<file path="config.mk">
export PLATFORM = asap7
export DESIGN_NAME = elastic_buffer
export DESIGN_NICKNAME = d
export VERILOG_FILES = /design/src/rtl/elastic_buffer.sv
export SDC_FILE = /design/constraint.sdc
export NUM_CORES = 1
export LEC_CHECK = 0
export ABC_CLOCK_PERIOD_IN_PS = 200
export BUFFER_PORTS_ARGS = -buffer_cell BUFx2_ASAP7_75t_R
export CAP_MARGIN = 40
export CORE_MARGIN = 1
export CORE_UTILIZATION = 55
export CORNER = BC
export DETAILED_ROUTE_END_ITERATION = 16
export PLACE_DENSITY_LB_ADDON = 0.15
export SYNTH_ARGS = -nofsm -noshare
export SYNTH_HDL_FRONTEND = slang
export SYNTH_SLANG_ARGS = --single-unit
</file>
<file path="constraint.sdc">
# times in ps, capacitances in fF
create_clock -name clk -period 200 [get_ports clk]
set_input_delay 0 -clock clk [delete_from_list [all_inputs] [get_ports clk]]
set_output_delay 0 -clock clk [all_outputs]
set_load 2 [all_outputs]
</file>
<file path="src/rtl/elastic_buffer.sv">
// Elastic FIFO stage that registers one operand stream on the valid/stop handshake.
// Latency: 1 cycle from push to head of queue (no bypass); 1 transfer/cycle sustained at DEPTH>=2.
// Backpressure: stop_input depends only on registered occupancy, which breaks the stop path.
module elastic_buffer #(
  parameter int DATA_WIDTH = 32,
  parameter int DEPTH      = 2,
  parameter int PTR_WIDTH  = $clog2(DEPTH),
  parameter int CNT_WIDTH  = $clog2(DEPTH + 1)
) (
  input  logic                  clk,
  input  logic                  reset_n,
  input  logic [DATA_WIDTH-1:0] input_data,
  input  logic                  valid_input,
  output logic                  stop_input,
  output logic [DATA_WIDTH-1:0] output_data,
  output logic                  valid_output,
  input  logic                  stop_output,
  output logic [CNT_WIDTH-1:0]  occupancy
);

  logic [DATA_WIDTH-1:0] mem_q [DEPTH];
  logic [PTR_WIDTH-1:0]  wp_q, wp_d;
  logic [PTR_WIDTH-1:0]  rp_q, rp_d;
  logic [CNT_WIDTH-1:0]  cnt_q, cnt_d;
  logic                  push;
  logic                  pop;

  // Pointers wrap explicitly so non-power-of-two depths stay inside the array.
  function automatic logic [PTR_WIDTH-1:0] ptr_inc(input logic [PTR_WIDTH-1:0] p);
    return (p == PTR_WIDTH'(DEPTH - 1)) ? '0 : p + PTR_WIDTH'(1);
  endfunction

  // Transfers happening at the coming edge; both handshake flags come from registered state.
  always_comb begin
    push = valid_input && !stop_input;
    pop  = valid_output && !stop_output;
  end

  // Next-state pointers and count; simultaneous push and pop leave the count unchanged.
  always_comb begin
    wp_d  = push ? ptr_inc(wp_q) : wp_q;
    rp_d  = pop  ? ptr_inc(rp_q) : rp_q;
    cnt_d = cnt_q;
    if (push && !pop) begin
      cnt_d = cnt_q + CNT_WIDTH'(1);
    end else if (pop && !push) begin
      cnt_d = cnt_q - CNT_WIDTH'(1);
    end
  end

  // Control state; reset empties the queue immediately.
  always_ff @(posedge clk or negedge reset_n) begin
    if (!reset_n) begin
      wp_q  <= '0;
      rp_q  <= '0;
      cnt_q <= '0;
    end else begin
      wp_q  <= wp_d;
      rp_q  <= rp_d;
      cnt_q <= cnt_d;
    end
  end

  // Payload storage is not reset; an entry is only visible once counted.
  always_ff @(posedge clk) begin
    if (push) begin
      mem_q[wp_q] <= input_data;
    end
  end

  // Outputs are pure functions of registered state, with no path from valid_input or stop_output.
  always_comb begin
    valid_output = (cnt_q != '0);
    stop_input   = (cnt_q == CNT_WIDTH'(DEPTH));
    output_data  = mem_q[rp_q];
    occupancy    = cnt_q;
  end

  // Simulation checks: count bounds and the producer's hold-while-stopped obligation.
  a_cnt_bound: assert property (@(posedge clk) disable iff (!reset_n)
    cnt_q <= CNT_WIDTH'(DEPTH));
  a_no_overflow: assert property (@(posedge clk) disable iff (!reset_n)
    push |-> (cnt_q != CNT_WIDTH'(DEPTH)));
  a_no_underflow: assert property (@(posedge clk) disable iff (!reset_n)
    pop |-> (cnt_q != '0));
  a_producer_hold: assert property (@(posedge clk) disable iff (!reset_n)
    (valid_input && stop_input) |=> (valid_input && $stable(input_data)));

endmodule

</file>
==> flow_summary.toml, run 1 <==
[status]
status = "finished clean"

[cells_and_area]
layout_commonest_cell = "BUFx2"
final_cell_mix = "221 x BUFx2, 66 x NAND2x1, 64 x OA21x2, 64 x DFFHQNx1, 34 x INVx1"
syn_to_final_growth_pct = 38.4
fillers = 382
antennaDiodeCount = 0
postLayoutCellArea_um2 = 61.9
drive_gt1_share_pct = 60.7
fin_nets = 581

[placement]
place_area_um2 = 49.8
dp_hpwl_um = 472
portBuffers = 71
gp_congestion = 0.519

[setup_path]
rr_endpoint = "mem_q[0][12]"
r2r_start = "occupancy[0]"
critPathMaxFanout = 38
cp.arrival_ps = 200
worstSetupStartpointType = "flip-flop"
cp-end-kind = "primary output"
r2r_cells = 6
path_class = "reg2out"
r2r_slack_ps = 7
cp_slowest_cell = "DFFASRHQNx1"
max_stage_delay_ps = 45
cp.required_ps = 200
crit_chain = "BUFx4 -> NAND2x1 -> OA21x2 -> BUFx2"

[detailed_routing]
dr.pass1.iters = 3
routed_via_density = 5.60
via_count = 3448
ant_nets = 0
wl_m2_um = 320
drc = 0
wl_m3_um = 407
drt_iter0_drc = 63
wl_um = 833
wl_per_cell_um = 1.35
wl_m4_um = 69

[timing]
skew_ps = 3.17
period_minus_slack_ps = 200
drv_slew = 0
rsz0062_at_grt = "no"
setup_tns_ps = 0
setup_viol = 0
fin_crit_sh_pct = 99.8
max_freq_ghz = 5.01
max_slew_margin_pct = 74.4
tightest_slew_ps = 81.8
hold_violations = 0

[pwr]
vdd_drop_max_mv = 12.7
p_clk_share_pct = 12.6
p_int_uw = 2150
p_per_area_nw_per_um2 = 52400
swShare_pct = 33.9
power.leakage_uw = 0.0364
combPwrFrac_pct = 51.0
p_sw_uw = 1100
seqPwrFrac_pct = 36.4

[global_routing]
grt.total_usage_pct = 8.17
grt_first_pass_wirelength_um = 1320
grt_pass1_vias = 3164
grt_overflow = 0
grt_max_degree = 41

[logic_synthesis]
ys_seq_area_share_pct = 45.1
ys_ff_latch = 68
avgSynthCellArea_um2 = 0.133
synthAdderAreaFrac_pct = 0
synth_cell_types = 22
ys_warn_count = 1
synthCells = 336
yosys.area_share.simple_pct = 20.1
synth_comb_area_leader = "compound AO/OA/AOI/OAI gates"
synthXorXnorAreaFrac_pct = 0.717
synth_compound_area_share_pct = 23.8
netlist_area_um2 = 44.7

[clock_tree]
cts_made_buffers = 9
cts_sinks = 68
htreeDepth = 3
cts_tree = "built"
ctsRootBufferMaster = "BUFx2"
clk_latency_ps = 46
cts_buffer_depth = 2
cts_setup_buffers = 0
clk_pin_slew_ps = 28

[hold_path]
hold-path-cell-count = 5
min_from = "input_data[5]"
hold_class = "in2reg"
hold_end = "mem_q[0][5]"

[die]
dieWidth_um = 11.0
io_pins = 72
die-area_um2 = 121
core_area_um2 = 79.9
die_y_um = 11.0
row_count = 33
start_util_pct = 56.0

[flow_run]
drv_cap = 0
repair_timing:
| item | in CTS | in global routing |
|---|---|---|
| hold buffers | 101 | 39 |
| endpoints found under the hold margin | 72 | 27 |
| resized for setup | 0 | 1 |
| endpoints found under the setup margin | 0 | 14 |
cells by family (layout without fill, tap and decap cells):
group                     count (synthesis)  in the layout
AOI/OAI and AO/OA                       104            104
and+or+nand+nor                         103            103
DFF                                      68             68
buffers and inverters                    58            269
xor gates and xnor gates                  2              2
other                                     1              4
worst max-delay path, delay by kind of cell, from the launching register on:
family,cells,cell delay [ps]
compound gates,1,18
buf+inv,2,53
simple gates,1,22
flops,1,45
final cells by class:
type / instances / area (µm²) / area share, %
clock inverters: 3 / 0.277 / 0.447
inverters: 36 / 1.66 / 2.68
well taps: 66 / 1.92 / 3.11
flip-flops and latches: 68 / 20.2 / 32.6
clock buffers: 13 / 1.63 / 2.64
multi-input cells: 209 / 20.0 / 32.3
tie cells: 4 / 0.175 / 0.283
repair buffers: 217 / 16.1 / 26.0
synth_stat cells:
cell type / n / share of area, %
AO211x2: 1 / 0.52
AND3x1: 2 / 0.39
OA211x2: 1 / 0.26
XOR2x2: 2 / 0.72
OA21x2: 64 / 15
OR2x2: 1 / 0.20
NAND2x1: 66 / 13
BUFx2: 7 / 1.1
BUFx6f: 6 / 2.0
TIEHIx1: 1 / 0.098
NOR2x1: 32 / 6.3
AO21x1: 9 / 1.8
BUFx3: 5 / 0.98
DFFASRHQNx1: 4 / 3.4
AND2x2: 2 / 0.39
AO21x2: 28 / 6.4
AO32x1: 1 / 0.26
INVx2: 1 / 0.13
DFFHQNx1: 64 / 42
BUFx12f: 4 / 2.3
INVx1: 34 / 3.3
INVx6: 1 / 0.26
layer usage:
metal | vias up | share of wire [%] | global-route usage (%)
M2 | 1773 | 38 | 17.8
M4 | 41 | 8.3 | 3.15
M1 | 1476 | - | -
M6 | 0 | 0 | 0
M3 | 158 | 49 | 15.7
M5 | 0 | 4.3 | 3.52
M7 | - | 0 | 0
worst max-delay path by stage:
| stage | endpoint | from | slack (ps) |
|---|---|---|---|
| after floorplan | mem_q[1][10] | occupancy[1] | 36 |
| after global placement | mem_q[0][22] | occupancy[0] | 27 |
| after detailed placement | mem_q[0][24] | occupancy[0] | 24 |
| after CTS | output_data[27] | rp_q | 5 |
| after global routing | output_data[29] | rp_q | 0.5 |
| final | output_data[27] | rp_q | 0.5 |
power groups by stage:
stage | Sequential [µW] | Combinational [µW] | Clock (µW)
final | 1180 | 1650 | 409
after global routing | 1200 | 1730 | 425
after floorplan | 1180 | 1250 | 0
after global placement | 1200 | 1450 | 0
after CTS | 1180 | 1620 | 409
after detailed placement | 1200 | 1460 | 0
per-stage QoR:
| step | instances | setup WS (ps) | hold slack (ps) | util (%) | total power (µW) |
|---|---|---|---|---|---|
| after floorplan | 339 | 35.9 | -16.9 | - | 2440 |
| after global placement | 460 | 27.5 | -0.915 | 62.3 | 2660 |
| after detailed placement | 460 | 24.2 | -1.43 | 62.3 | 2670 |
| after CTS | 577 | 4.90 | -32.7 | 74.0 | 3210 |
| after global routing | 616 | 0.460 | 0.306 | 77.5 | 3350 |
| final | 616 | 0.493 | 2.45 | 77.5 | 3240 |
state kept, by name, summed over array words and instances, names as in the netlist:
| register | flops |
|---|---|
| mem_q | 64 |
| occupancy | 2 |
| rp_q | 1 |
| wp_q | 1 |
Power figures use the tool's default switching activity.
==> run 2, diff against run 1 <==
CORE_MARGIN = unset   (was 1)
CORE_UTILIZATION = 57   (was 55)
CTS_BUF_LIST = BUFx4_ASAP7_75t_R BUFx8_ASAP7_75t_R   (was unset)
==> run 2 against run 1 <==
Net effect:
- fmax is 2.1% higher
- critical path depth unchanged
- sequential power is essentially flat
- setup slack gained 4.1 ps
- first-iteration DRC count is 14% higher
- routed wire length increased by 0.48%
- design area shrank 0.14%
- power shrank 0.40%
- flip-flop and latch count is the same
- combinational power hardly changed
- worst hold slack improved by 1.8 ps
- clock skew is 0.87 ps lower
==> flow_summary.toml, run 2 (synthesized netlist as in run 1, its figures left out) <==
[placement]
place_area_um2 = 49.8
dp_hpwl_um = 478
gp_congestion = 0.540
pre_cts_slack_ps = 29.0
portBuffers = 71
dpl.cell_count = 458

[global_routing]
grt_pass1_vias = 3299
grt_first_pass_wirelength_um = 1370
grt_overflow = 0
grt_max_degree = 43
grt.total_usage_pct = 8.60

[detailed_routing]
wl_um = 837
dr.pass1.iters = 2
ant_nets = 0
drt_iter0_drc = 72
via_count = 3465
wl_per_cell_um = 1.37
routed_via_density = 5.65
drc = 0

[timing]
setup_tns_ps = 0
hold_violations = 0
rsz0062_at_grt = "no"
layout_setup_ws_ps = 4.56
max_slew_margin_pct = 73.5
drv_slew = 0
tightest_slew_ps = 84.7
max_freq_ghz = 5.12
skew_ps = 2.30
period_minus_slack_ps = 195
fin_crit_sh_pct = 97.7
setup_viol = 0

[cells_and_area]
drive_gt1_share_pct = 60.7
postLayoutCellArea_um2 = 61.8
multi_input_area_um2 = 20.0
antennaDiodeCount = 0
largest_register = "mem_q"
largest_reg_flops = 64
final_core_util_pct = 81.3
stdcell_count = 613
seqCellArea_um2 = 20.2
fin_nets = 581
fillers = 371
layout_commonest_cell = "BUFx2"
syn_to_final_growth_pct = 38.2
final_cell_mix = "211 x BUFx2, 66 x NAND2x1, 64 x OA21x2, 64 x DFFHQNx1, 34 x INVx1"

[setup_path]
cp.arrival_ps = 195
worstSetupStartpointType = "flip-flop"
critPathMaxFanout = 42
max_stage_delay_ps = 47
worst-path-buf-inv = 2
cp_slowest_cell = "DFFASRHQNx1"
cp.required_ps = 200
cp_top_family = "flip-flops"
cp-end-kind = "primary output"
path_class = "reg2out"
crit_chain = "BUFx6f -> NAND2x1 -> OA21x2 -> BUFx2"

[clock_tree]
clk_pin_slew_ps = 15
cts_resized = 0
cts_made_buffers = 9
cts_sinks = 68
ctsRootBufferMaster = "BUFx4"
cts_tree = "built"
clk_latency_ps = 45
htreeDepth = 3
cts_buffer_depth = 2

[die]
die_y_um = 10.9
row_count = 32
core_area_um2 = 76.0
dieWidth_um = 10.9
start_util_pct = 58.8
die-area_um2 = 118
io_pins = 72

[pwr]
vdd_drop_max_mv = 11.3
p_per_area_nw_per_um2 = 52300
power.leakage_uw = 0.0364

[hold_path]
hold_class = "in2reg"

[flow_run]
drv_cap = 0

[status]
status = "finished clean"
==> run 2: layer usage <==
metal | global-route usage [%] | wire length [µm] | vias up
M1 | - | - | 1475
M2 | 18.9 | 323 | 1778
M3 | 16.5 | 402 | 164
M4 | 2.57 | 63 | 48
M5 | 4.31 | 47 | 0
M6 | 0 | 0 | 0
M7 | 0 | 0 | -
==> run 2: timing repair <==
item                                   CTS  global route
endpoints found under the hold margin   72            24
setup buffers                            0             0
hold buffers                           102            38
==> run 2: where the power goes <==
group	internal [µW]	switching (µW)	total [µW]
clock network	210	171	381
logic	964	699	1660
registers	979	208	1190
total	2150	1080	3230
==> run 2: worst paths after layout <==
check	cells past startpoint	endpoint	from	slack [ps]
max	4	output_data[7]	rp_q	5
min	5	occupancy[1]	valid_input	4
max reg2reg	6	mem_q[0][29]	occupancy[0]	15
min reg2reg	2	mem_q[1][12]	mem_q[1][12]	46
max in group asynchronous	6	wp_q	reset_n	181
min in group asynchronous	6	occupancy[0]	reset_n	5
==> run 2: cell type report <==
cell class                      instances  area share (%)
Tap cell                               64            3.02
Tie cell                                4           0.283
Clock inverter                          1          0.0943
Inverter                               36            2.69
Multi-Input combinational cell        209            32.3
Sequential cell                        68            32.6
Timing Repair Buffer                  217            26.2
Clock buffer                           14            2.78
==> run 2: worst min-delay path, cell delays in order <==
cell and delay [ps]:
BUFx2 10, BUFx2 16, NAND2x1 6, AO32x1 18, BUFx2 13
==> run 2: stage by stage <==
step / hold slack, ps / power [µW]
2_1_floorplan: -16.9 / 2440
3_3_place_gp: -1.55 / 2660
3_5_place_dp: -0.740 / 2670
4_1_cts: -29.6 / 3190
5_1_grt: 3.69 / 3340
6_report: 4.29 / 3230
